$ cat src/rtl/fifo_arb_pkg.sv
// Shared types and helpers for the FIFO write-port arbiter.
// Optional statistics are enabled by defining FIFO_ARB_STATS_EN.
package fifo_arb_pkg;

  typedef enum logic {
    IDLE  = 1'b0,
    BURST = 1'b1
  } arb_state_e;

  // $clog2 that never returns zero, so a 1-entry range still gets a 1-bit field.
  function automatic int clog2_min1(input int value);
    return (value <= 2) ? 1 : $clog2(value);
  endfunction

endpackage

$ cat src/rtl/fifo_wr_arbiter_rr_picker.sv
// Round-robin scan: first valid requester starting at ptr_i, wrapping modulo N_REQ.
// Purely combinational; the arbiter consults it only while idle.
module rr_picker #(
  parameter int N_REQ = 4,
  parameter int PTR_W = 2
) (
  input  logic [N_REQ-1:0] valid_i,
  input  logic [PTR_W-1:0] ptr_i,
  output logic [N_REQ-1:0] grant_o,
  output logic [PTR_W-1:0] idx_o,
  output logic             any_valid_o
);

  logic [PTR_W-1:0] cand_s;

  // Scan candidates in priority order and latch the first hit.
  always_comb begin
    grant_o     = '0;
    idx_o       = '0;
    any_valid_o = 1'b0;
    cand_s      = '0;
    for (int k = 0; k < N_REQ; k++) begin
      cand_s = PTR_W'((int'(ptr_i) + k) % N_REQ);
      if (!any_valid_o && valid_i[cand_s]) begin
        any_valid_o = 1'b1;
        idx_o       = cand_s;
      end else begin
        any_valid_o = any_valid_o;
      end
    end
    grant_o = any_valid_o ? (N_REQ'(1) << idx_o) : '0;
  end

endmodule

$ cat src/rtl/fifo_wr_arbiter.sv
// Round-robin burst arbiter sharing one FIFO write port among N_REQ producers.
// Define FIFO_ARB_STATS_EN to add per-requester saturating beat counters (beat_cnt).
module fifo_wr_arbiter
  import fifo_arb_pkg::*;
#(
  parameter int N_REQ      = 4,
  parameter int DATA_WIDTH = 8,
  parameter int MAX_BURST  = 4
) (
  input  logic                        clk,
  input  logic                        rst_n,
  input  logic [N_REQ-1:0]            req_valid,
  input  logic [N_REQ*DATA_WIDTH-1:0] req_data,
  output logic [N_REQ-1:0]            req_ready,
  output logic                        fifo_w_en,
  output logic [DATA_WIDTH-1:0]       fifo_data_in,
  input  logic                        fifo_full
`ifdef FIFO_ARB_STATS_EN
  ,
  output logic [N_REQ*16-1:0]         beat_cnt
`endif
);

  localparam int PTR_W = clog2_min1(N_REQ);
  localparam int CNT_W = clog2_min1(MAX_BURST + 1);

  arb_state_e       state_q, state_d;
  logic [PTR_W-1:0] rr_ptr_q, rr_ptr_d;
  logic [PTR_W-1:0] owner_q, owner_d;
  logic [CNT_W-1:0] burst_cnt_q, burst_cnt_d;
  logic [CNT_W-1:0] burst_inc_s;

  logic [N_REQ-1:0] pick_grant_s;
  logic [PTR_W-1:0] pick_idx_s;
  logic             pick_any_s;
  logic [PTR_W-1:0] grant_idx_s;
  logic             grant_any_s;
  logic             can_write_s;

  function automatic logic [PTR_W-1:0] ptr_next(input logic [PTR_W-1:0] p);
    return PTR_W'((int'(p) + 1) % N_REQ);
  endfunction

  rr_picker #(
    .N_REQ(N_REQ),
    .PTR_W(PTR_W)
  ) u_picker (
    .valid_i    (req_valid),
    .ptr_i      (rr_ptr_q),
    .grant_o    (pick_grant_s),
    .idx_o      (pick_idx_s),
    .any_valid_o(pick_any_s)
  );

  // No write may happen while reset is asserted, so rst_n also gates acceptance.
  assign can_write_s = rst_n & ~fifo_full;
  assign burst_inc_s = burst_cnt_q + CNT_W'(1);

  // Next-state, grant and pointer update logic.
  always_comb begin
    state_d     = state_q;
    rr_ptr_d    = rr_ptr_q;
    owner_d     = owner_q;
    burst_cnt_d = burst_cnt_q;
    req_ready   = '0;
    grant_idx_s = owner_q;
    grant_any_s = 1'b0;
    case (state_q)
      IDLE: begin
        if (pick_any_s && can_write_s) begin
          req_ready   = pick_grant_s;
          grant_idx_s = pick_idx_s;
          grant_any_s = 1'b1;
          if (MAX_BURST > 1) begin
            owner_d     = pick_idx_s;
            burst_cnt_d = CNT_W'(1);
            state_d     = BURST;
          end else begin
            rr_ptr_d = ptr_next(pick_idx_s);
          end
        end else begin
          state_d = IDLE;
        end
      end
      BURST: begin
        if (!req_valid[owner_q]) begin
          state_d     = IDLE;
          rr_ptr_d    = ptr_next(owner_q);
          burst_cnt_d = '0;
        end else if (can_write_s) begin
          req_ready[owner_q] = 1'b1;
          grant_any_s        = 1'b1;
          if (burst_inc_s == CNT_W'(MAX_BURST)) begin
            state_d     = IDLE;
            rr_ptr_d    = ptr_next(owner_q);
            burst_cnt_d = '0;
          end else begin
            burst_cnt_d = burst_inc_s;
          end
        end else begin
          state_d = BURST;
        end
      end
      default: begin
        state_d     = IDLE;
        burst_cnt_d = '0;
      end
    endcase
  end

  // FSM, pointer, owner and burst-length registers.
  always_ff @(posedge clk or negedge rst_n) begin
    if (!rst_n) begin
      state_q     <= IDLE;
      rr_ptr_q    <= '0;
      owner_q     <= '0;
      burst_cnt_q <= '0;
    end else begin
      state_q     <= state_d;
      rr_ptr_q    <= rr_ptr_d;
      owner_q     <= owner_d;
      burst_cnt_q <= burst_cnt_d;
    end
  end

  assign fifo_w_en    = |req_ready;
  assign fifo_data_in = grant_any_s ? req_data[int'(grant_idx_s)*DATA_WIDTH +: DATA_WIDTH]
                                    : {DATA_WIDTH{1'b0}};

`ifdef FIFO_ARB_STATS_EN
  for (genvar g = 0; g < N_REQ; g++) begin : g_stats
    logic [15:0] cnt_q;

    // Saturating count of accepted beats for requester g.
    always_ff @(posedge clk or negedge rst_n) begin
      if (!rst_n) begin
        cnt_q <= 16'h0000;
      end else if (req_ready[g] && (cnt_q != 16'hFFFF)) begin
        cnt_q <= cnt_q + 16'h0001;
      end
    end

    assign beat_cnt[g*16 +: 16] = cnt_q;
  end
`endif

endmodule

$ cat config.mk
export PLATFORM = ihp-sg13g2
export DESIGN_NAME = fifo_wr_arbiter
export DESIGN_NICKNAME = d
export VERILOG_FILES = /design/src/rtl/fifo_arb_pkg.sv /design/src/rtl/fifo_wr_arbiter_rr_picker.sv /design/src/rtl/fifo_wr_arbiter.sv
export SDC_FILE = /design/constraint.sdc
export NUM_CORES = 1
export LEC_CHECK = 0
export BUFFER_PORTS_ARGS = -buffer_cell sg13g2_buf_2
export CELL_PAD_IN_SITES_DETAIL_PLACEMENT = 0
export CELL_PAD_IN_SITES_GLOBAL_PLACEMENT = 2
export CORE_AREA = 18 18 95 98
export CTS_CLUSTER_SIZE = 6
export DETAILED_ROUTE_END_ITERATION = 7
export DIE_AREA = 0 0 113 116
export PLACE_DENSITY_LB_ADDON = 0.25
export SETUP_SLACK_MARGIN = 0.4
export SLEW_MARGIN = 10
export SYNTH_ARGS = -nofsm -noshare
export SYNTH_HDL_FRONTEND = slang
export SYNTH_SLANG_ARGS = --single-unit
$ cat constraint.sdc
create_clock -name clk -period 2.4 [get_ports clk]
set_clock_uncertainty 0.05 [all_clocks]
set_input_delay 0.48 -clock clk [delete_from_list [all_inputs] [get_ports clk]]
set_output_delay 0.48 -clock clk [all_outputs]
set_load 0.02 [all_outputs]
==> impl_results.md, run 1 <==
- Placer Congestion: 0.5063
- Chip Width: 113 um
- Core footprint: 0.005770 mm2
- I/O pins: 52
- Vias: 1135
- Critical Path Sink: fifo_data_in[1]
- Hold slack final: 224.3 ps
- CP dominant cell by count: buf_8
- Top Family by Delay on Critical Path: simple AND/OR/NAND/NOR gates
- Fin nets: 241
- Synth top cells by count: 17 x o21ai_1, 13 x a21oi_1, 11 x a21o_1, 10 x nand3b_1, 9 x mux2_1
- Yosys warns: 1
- DR WL Metal3: 1850 um
- Synthesized area per cell: 13.59 um2
- Reg clk slew, reported paths: 30 ps
- CTS Buf Count: 3
- Synthesized net count: 160
- Count leader, synth: o21ai_1
- Layout area overhead: 61.92%
- Min setup slack post-route: 286.2 ps
- Power share of the combinational group: 60.8%
- Post-synth top area share: 23.84%
- GRT Overall Usage: 5.074%
- Reg-to-reg startpoint: rr_ptr_q[1]$_DFFE_PN0P_
- Sequential power share: 31.3%
- Fmax: 0.4731 GHz
- Root Buffer: buf_4
- #FFs+latches synth: 8
- Largest fanout on the critical path: 8
- TritonCTS clock tree: done
- Cell-internal power: 0.6368 mW
- Gr ovfl total: 0
- Worst-path cell chain: buf_16 -> nand2b_2 -> or3_1 -> nor4_2 -> buf_2 -> buf_8 -> o21ai_1 -> a21oi_1 -> a21o_1 -> buf_8
- Slowest-stage cell, CP: or3_1
- Bufs on Longest Clock Path: 2
- Worst Setup SP: fifo_full
- Max Cap Violations: 0
- Detail Route Antenna Nets: 0
- Worst hold path depth: 1
- Length of routed wiring on Metal2: 2957 um
- Switching Power: 0.3259 mW
- Leakage: 213.1 nW
- Die extent in y: 116 um
- Status: completed
- Place WS: 68.73 ps
- RSZ-0062 raised after global routing: true
- Number of tap instances: 0
- Multi-input logic area: 0.001172 mm2
- Crit path time final: 2114 ps
- First-pass detailed-route iteration total: 4
- Worst EP arrival: 1580 ps
- Relative slew slack: 90.79%
- Slew @ Worst Pin: 230.9 ps
- Synth unique cells: 27
- CTS sink cnt: 8
- Worst hold path type: reg2reg
- Metal4 routed wirelength: 136 um
- Final Hold Fails: 0
- Power per cell area: 361.8 mW/mm2
- DR DRC count: 0
- Finish-stage setup viols: 0
- Sw Ratio: 33.84%
- Final Cycle Share: 88.08%
- Slew Viols, Final: 0
- Initial Utilization: 28.49%
- R2R depth: 8
- Mapped Cells: 121
- # H-tree levels: 1
- Fill cells: 375
- Setup crit end kind: primary output
- CP Class: in2out
- R2R Path End: owner_q[0]$_DFF_PN0_
- Clk Latency, worst-skew pair: 160 ps
- Proportion of layout cells with a drive suffix above 1: 36.50%
- Sequential share of the synthesized area: 23.84%
- Clock Power Share: 8.0%
- Die area: 0.01311 mm2
- Slowest cell delay on critical path: 200 ps
- Post-DP HPWL: 3807 um
- N_diodes: 0
- Initial antenna violation count: 0
- Vias in the first global route: 1161
- First-pass GRT wire length: 7430 um
- Register Area: 391.9 um2
- Critical path depth in cells: 10
- Bufs and invs on worst path: 4
- Worst vdd ir: 2.854 mV
- Pins over their fanout limit: 0
- Main synth FF type: dfrbpq_1
- Layout Utilization: 46.13%
- DR WL/cell: 24.72 um
- Synth area leaders: dfrbpq_1 24%, mux2_1 9.9%, o21ai_1 9.4%
- Largest net degree at the start of global routing: 9
- Rows: 20
- Required time of the critical path: 1870 ps
- Starting DRT DRC Count: 70
- Synth Cell Area: 0.001644 mm2
- Vias per cell: 5.675
- Synth area leader: dfrbpq_1
- # port buffers: 51
- CP Launch Type: input pin
- R2R setup slack: 1240 ps
- Final Power: 0.9629 mW
- Final setup TNS: 0 ps
- WL final: 4943 um
==> per-layer routing <==
layer	global-route usage [%]	share of wire (%)
Metal4	0	2.8
Metal3	7.053	37
Metal5	0	0
Metal2	13.94	60
==> timing repair <==
| item | CTS | global route |
|---|---|---|
| hold buffers | 0 | 0 |
| setup buffers | 17 | 5 |
| setup endpoints to repair | 8 | 12 |
| pin swaps | 13 | 12 |
| hold endpoints to repair | 0 | 0 |
| gates resized for setup | 18 | 15 |
==> area by class of cell <==
| type | count | area share, % |
|---|---|---|
| repair buffers | 83 | 38.38 |
| clock buffers | 3 | 1.636 |
| flip-flops and latches | 8 | 14.72 |
| inverters | 6 | 1.227 |
| multi-input cells | 100 | 44.04 |
==> kinds of logic after synthesis <==
kind of cell,Yosys count,share of synthesized area [%]
AO/OA/AOI/OAI,44,27.26
XOR/XNOR,1,0.8830
buffers and inverters,13,6.181
flip-flops,8,23.84
multiplexers,10,12.25
AND/OR/NAND/NOR,45,29.58
==> worst min path at each step <==
stage	startpoint	slack (ps)	to
final	burst_cnt_q[2]$_DFFE_PN0P_	220	burst_cnt_q[2]$_DFFE_PN0P_
after floorplan	burst_cnt_q[2]$_DFFE_PN0P_	210	burst_cnt_q[2]$_DFFE_PN0P_
after global routing	burst_cnt_q[2]$_DFFE_PN0P_	240	burst_cnt_q[2]$_DFFE_PN0P_
after CTS	burst_cnt_q[2]$_DFFE_PN0P_	230	burst_cnt_q[2]$_DFFE_PN0P_
after detailed placement	burst_cnt_q[2]$_DFFE_PN0P_	220	burst_cnt_q[2]$_DFFE_PN0P_
after global placement	burst_cnt_q[2]$_DFFE_PN0P_	220	burst_cnt_q[2]$_DFFE_PN0P_
==> state kept, by name (all words and copies together), names as in the netlist <==
signal,flops
burst_cnt_q,3
owner_q,2
rr_ptr_q,2
state_q,1
==> power by group through the flow <==
stage / Clock (mW) / Combinational [mW] / Sequential, mW
6_report: 0.0766 / 0.585 / 0.301
5_1_grt: 0.0847 / 0.634 / 0.310
4_1_cts: 0.0782 / 0.533 / 0.301
3_5_place_dp: 0 / 0.437 / 0.303
3_3_place_gp: 0 / 0.443 / 0.301
2_1_floorplan: 0 / 0.342 / 0.288
==> placed cells by master, fill, tap and decap left out, types with 6 or more instances in the layout <==
cell type  Yosys  final
nand3b_1      10     10
a21oi_1       13     10
buf_1          3     22
dfrbpq_1       8      8
mux2_1         9      9
buf_8          0     13
a21o_1        11     11
buf_2          2     43
nand2b_1       7      7
o21ai_1       17     17
inv_1          6      6
==> metrics by stage <==
step | area (um2) | std cells
after floorplan | 1644 | 121
after global placement | 2110 | 175
after detailed placement | 2110 | 175
after CTS | 2439 | 195
after global routing | 2662 | 200
final | 2662 | 200
Power figures use the tool's default switching activity.
==> run 2, diff against run 1 <==
- PLACE_DENSITY_LB_ADDON: 0.25 -> 0.1
==> run 2 against run 1 <==
Compared with the run above: sequential power about the same; first-iteration DRC count down 37%; hold slack worse by 0.56 ps; die area unchanged; final cell count up 4.5%; power up 3.0%; critical endpoint is now fifo_data_in[4].
==> impl_results.md, run 2 (same netlist as run 1, synthesis figures left out) <==
- Biggest register: burst_cnt_q
- Reg clk slew, reported paths: 30 ps (about the same)
- Fmax: 0.4696 GHz (-0.74%)
- First-pass detailed-route iteration total: 4 (unchanged)
- Most common cell after layout, fill and taps aside: buf_2
- Final Cycle Share: 88.74% (+0.66 points)
- Detail Route Antenna Nets: 0 (unchanged)
- # H-tree levels: 1 (unchanged)
- Largest fanout on the critical path: 5 (-3)
- Placer Congestion: 0.6001 (+19%)
- Starting DRT DRC Count: 44 (-37%)
- TritonCTS clock tree: done
- Fill cells: 368 (-1.9%)
- DR WL Metal3: 2267 um (+23%)
- DR DRC count: 0 (unchanged)
- Dpl cell area: 0.002117 mm2 (+0.34%)
- Initial Utilization: 28.49% (unchanged)
- Proportion of layout cells with a drive suffix above 1: 36.84% (+0.34 points)
- Top flop regs: burst_cnt_q x3, owner_q x2, rr_ptr_q x2
- Worst vdd ir: 5.333 mV (+87%)
- GRT Overall Usage: 5.136% (+0.063 points)
- Leakage: 210.3 nW (-1.3%)
- CTS Buf Count: 3 (unchanged)
- Layout area overhead: 67.11%
- Final Hold Fails: 0 (unchanged)
- First-pass GRT wire length: 7473 um (+0.58%)
- Metal4 routed wirelength: 135 um (-0.74%)
- Largest register FFs: 3 (unchanged)
- Bufs on Longest Clock Path: 2 (unchanged)
- Power per cell area: 361.1 mW/mm2 (-0.19%)
- Slew Viols, Final: 0 (unchanged)
- WL final: 5236 um (+5.9%)
- Vias in the first global route: 1205 (+3.8%)
- Finished Cell Area: 0.002747 mm2 (+3.2%)
- Vias per cell: 5.512 (-2.9%)
- I/O pins: 52 (unchanged)
- Core footprint: 0.005770 mm2 (unchanged)
- Post-DP HPWL: 3950 um (+3.7%)
- Worst EP arrival: 1600 ps (+20 ps)
- Setup crit end kind: primary output
- Slew @ Worst Pin: 220.1 ps (-10.78 ps)
- Slowest-stage cell, CP: nor4_2
- DR WL/cell: 25.05 um (+1.4%)
- Pins over their fanout limit: 0 (unchanged)
- Required time of the critical path: 1870 ps (about the same)
- Finish-stage setup viols: 0 (unchanged)
- Most frequent cells in the layout: 46 x buf_2, 27 x buf_1, 17 x o21ai_1, 14 x buf_8, 11 x a21o_1
- Gr ovfl total: 0 (unchanged)
- Relative slew slack: 91.22% (+0.43 points)
- N_diodes: 0 (unchanged)
- Rows: 20 (unchanged)
- Max Cap Violations: 0 (unchanged)
- Vias: 1152 (+1.5%)
- Die area: 0.01311 mm2 (unchanged)
- CP Launch Type: input pin
- Die extent in y: 116 um (unchanged)
- Root Buffer: buf_4
- Chip Width: 113 um (unchanged)
- Crit path time final: 2130 ps (+15.86 ps)
- Worst hold path type: reg2reg
- Final setup TNS: 0 ps (unchanged)
- Slowest cell delay on critical path: 200 ps (about the same)
- Length of routed wiring on Metal2: 2833 um (-4.2%)
- Largest net degree at the start of global routing: 9 (unchanged)
- Fin nets: 250 (+3.7%)
- Initial antenna violation count: 0 (unchanged)
- Number of tap instances: 0 (unchanged)
- # port buffers: 51 (unchanged)
- RSZ-0062 raised after global routing: true
- Final Power: 0.9919 mW (+3.0%)
- Status: completed
- CP dominant cell by count: buf_8
- Clk Latency, worst-skew pair: 160 ps (about the same)
- Worst-path cell chain: buf_8 -> nand2b_2 -> or3_1 -> nor4_2 -> buf_2 -> buf_8 -> o21ai_1 -> a21oi_2 -> a21o_1 -> buf_8
- CTS sink cnt: 8 (unchanged)
- CP Class: in2out
run 2: changes by cell type in the layout (fill, tap and decap cells not counted):
cell and delta:
inv_2 +1, nor2_2 -1, nor2_1 +1, buf_2 +3, inv_1 -1, buf_1 +5, buf_8 +1
run 2: per-stage QoR:
stage               setup slack (ps)  hold WS, ps  std cells  util [%]
CTS                            240.1        228.9        200     43.46
global placement               75.96        216.5        176     36.70
floorplan                      371.7        206.1        121         -
detailed placement             51.59        218.2        176     36.70
finish                         270.3        223.8        209     47.61
global route                   181.7        238.1        209     47.61
run 2: area by class of cell:
class	count	area (um2)	area share, %
flip-flops and latches	8	391.9	14.27
clock buffers	3	43.55	1.585
repair buffers	92	1109	40.36
multi-input cells	100	1168	42.54
inverters	6	34.47	1.255
run 2: worst max-delay path: cells and delay by family:
kind,cells,cell delay (ps)
compound gates,3,270
buf+inv,4,370
simple gates,3,490
run 2: repair_timing:
| item | in CTS | in global routing |
|---|---|---|
| pin swaps | 6 | 15 |
| endpoints found under the setup margin | 10 | 13 |
| gates resized for setup | 14 | 18 |
| setup buffers | 21 | 9 |
| cloned | 0 | 0 |
| hold buffers | 0 | 0 |
run 2: routing by layer:
layer   vias to the layer above  part of all wire, %  global-route usage (%)
Metal1                      624                    -                       -
Metal3                       24                   43                   8.844
Metal2                      504                   54                   11.72
Metal4                        0                  2.6                  0.2464
Metal5                        -                    0                       0
run 2: path summary, 6_finish.rpt:
kind | cells after the start | endpoint | slack, ps | start
worst max-delay path | 10 | fifo_data_in[4] | 270 | fifo_full
worst min-delay path | 1 | burst_cnt_q[2]$_DFFE_PN0P_ | 220 | burst_cnt_q[2]$_DFFE_PN0P_
worst max register to register | 5 | rr_ptr_q[1]$_DFFE_PN0P_ | 1240 | owner_q[1]$_DFF_PN0_
worst min register to register | 1 | burst_cnt_q[2]$_DFFE_PN0P_ | 220 | burst_cnt_q[2]$_DFFE_PN0P_
max in group asynchronous | 2 | rr_ptr_q[0]$_DFFE_PN0P_ | 1570 | rst_n
min in group asynchronous | 2 | burst_cnt_q[1]$_DFFE_PN0P_ | 700 | rst_n
run 2: power by group:
part | total (mW) | internal (mW) | switching (mW)
registers | 0.303 | 0.255 | 0.0471
clock network | 0.0730 | 0.0456 | 0.0272
logic | 0.616 | 0.359 | 0.258
total | 0.992 | 0.660 | 0.332
==> run 3, diff against run 2 <==
- CELL_PAD_IN_SITES_DETAIL_PLACEMENT: 0 -> 1
==> run 3 against run 2 <==
Compared with the run above: combinational power decreased by 4.7%; power decreased by 2.6%; final cell count decreased by 1.9%; largest cell class unchanged; largest power group unchanged.
==> impl_results.md, run 3 (same netlist as run 1, synthesis figures left out) <==
- TritonCTS clock tree: done
- Worst EP arrival: 1620 ps (+20 ps)
- DR DRC count: 0 (unchanged)
- Most frequent cells in the layout: 44 x buf_2, 27 x buf_1, 17 x o21ai_1, 13 x buf_8
- Crit path time final: 2150 ps (+20.75 ps)
- Post-DP HPWL: 4245 um (+7.5%)
- N_diodes: 0 (unchanged)
- Rows: 20 (unchanged)
- Die extent in y: 116 um (unchanged)
- Vias per cell: 5.527 (+0.27%)
- Length of routed wiring on Metal2: 3021 um (+6.6%)
- Worst vdd ir: 3.028 mV (-43%)
- Largest net degree at the start of global routing: 9 (unchanged)
- # port buffers: 51 (unchanged)
- Proportion of layout cells with a drive suffix above 1: 34.63% (-2.2 points)
- First-pass GRT wire length: 8452 um (+13%)
- Initial antenna violation count: 0 (unchanged)
- DR WL/cell: 26.45 um (+5.6%)
- Vias in the first global route: 1327 (+10%)
- CP Class: in2out
- Clk Latency, worst-skew pair: 160 ps (about the same)
- Starting DRT DRC Count: 48 (+9.1%)
- First-pass detailed-route iteration total: 3 (-1)
- # H-tree levels: 1 (unchanged)
- Pins over their fanout limit: 0 (unchanged)
- Register Area: 391.9 um2 (unchanged)
- Core footprint: 0.005770 mm2 (unchanged)
- Final Hold Fails: 0 (unchanged)
- Layout area overhead: 61.37%
- WL final: 5422 um (+3.6%)
- DR WL Metal3: 2401 um (+5.9%)
- Leakage: 196.0 nW (-6.8%)
- Required time of the critical path: 1870 ps (about the same)
- Chip Width: 113 um (unchanged)
- Dpl cell area: 0.002117 mm2 (unchanged)
- Bufs on Longest Clock Path: 2 (unchanged)
- Die area: 0.01311 mm2 (unchanged)
- Largest fanout on the critical path: 5 (unchanged)
- I/O pins: 52 (unchanged)
- Top flop regs: burst_cnt_q x3, owner_q x2, rr_ptr_q x2
- Slew Viols, Final: 0 (unchanged)
- CP Launch Type: input pin
- CTS Buf Count: 3 (unchanged)
- Power per cell area: 364.4 mW/mm2 (+0.90%)
- Metal4 routed wirelength: 0 um (-100%)
- Vias: 1133 (-1.6%)
- Relative slew slack: 91.27% (about the same)
- Largest register FFs: 3 (unchanged)
- Biggest register: burst_cnt_q
- Gr ovfl total: 0 (unchanged)
- Number of tap instances: 0 (unchanged)
- Slew @ Worst Pin: 218.9 ps (-1.197 ps)
- CTS Hold Buffers Added: 0 (unchanged)
- Final Power: 0.9665 mW (-2.6%)
- Root Buffer: buf_4
- Multi-input logic area: 0.001163 mm2 (-0.47%)
- Fmax: 0.4650 GHz (-0.96%)
- Final setup TNS: 0 ps (unchanged)
- Initial Utilization: 28.49% (unchanged)
- Detail Route Antenna Nets: 0 (unchanged)
- Fin nets: 246 (-1.6%)
- Setup crit end kind: primary output
- Final Cycle Share: 89.60% (+0.86 points)
- Finished Cell Area: 0.002653 mm2 (-3.4%)
- Most common cell after layout, fill and taps aside: buf_2
- Finish-stage setup viols: 0 (unchanged)
- Reg clk slew, reported paths: 40 ps (about the same)
- Status: completed
- Max Cap Violations: 0 (unchanged)
- Fill cells: 434 (+18%)
- CTS sink cnt: 8 (unchanged)
- GRT Overall Usage: 5.684% (+0.55 points)
- Worst hold path type: reg2reg
- Placer Congestion: 0.6001 (unchanged)
- RSZ-0062 raised after global routing: true
==> run 3: changes by cell type in the layout (fill, tap and decap cells not counted), sizes merged <==
| cell | change |
|---|---|
| buf | -4 |
==> run 3: repair_timing <==
item | in CTS | in global routing
hold endpoints to repair | 0 | 0
gates cloned | 0 | 0
gates resized for setup | 12 | 13
setup buffers | 17 | 9
pin swaps | 9 | 13
setup endpoints to repair | 10 | 13
==> run 3: worst max-delay path, cell delays in order <==
cell      delay [ps]
buf_8             60
nand2b_2         100
or3_1            200
nor4_2           180
buf_2            150
buf_1             80
o21ai_1           80
a21oi_2          100
a21o_1           110
buf_8             80
==> run 3: worst paths after layout <==
kind                                            startpoint                          to  slack (ps)  cells after the start
worst max-delay path                             fifo_full             fifo_data_in[4]         250                     10
worst min-delay path            burst_cnt_q[2]$_DFFE_PN0P_  burst_cnt_q[2]$_DFFE_PN0P_         230                      1
worst max register to register        owner_q[1]$_DFF_PN0_     rr_ptr_q[1]$_DFFE_PN0P_        1160                      5
worst min register to register  burst_cnt_q[2]$_DFFE_PN0P_  burst_cnt_q[2]$_DFFE_PN0P_         230                      1
max in group asynchronous                            rst_n     rr_ptr_q[1]$_DFFE_PN0P_        1570                      2
min in group asynchronous                            rst_n  burst_cnt_q[1]$_DFFE_PN0P_         700                      2
==> run 3: area by class of cell <==
cell class                 count  share of cell area (%)
multi-input combinational    100                   43.84
sequential                     8                   14.77
inverter                       6                   1.231
clock buffer                   3                   1.642
timing repair buffer          88                   38.51
==> run 3: report_power, final <==
group / switching [mW] / internal [mW]
sequential: 0.0488 / 0.255
clock: 0.0296 / 0.0457
combinational: 0.257 / 0.330
==> run 3: metal layers <==
metal   part of all wire (%)  track usage [%]  vias to the layer above
Metal3                    44            9.348                        0
Metal5                     0                0                        -
Metal2                    56            13.80                      516
Metal4                     0                0                        0
Metal1                     -                -                      617
==> run 3: through the flow <==
step                cells  setup WS (ps)  hold WS [ps]  utilization (%)
floorplan             121          371.7         206.1                -
global placement      176          75.96         216.5            36.70
detailed placement    176          41.98         222.5            36.70
CTS                   196          205.8         231.6            41.92
global route          205          144.7         247.8            45.97
finish                205          249.6         226.8            45.97
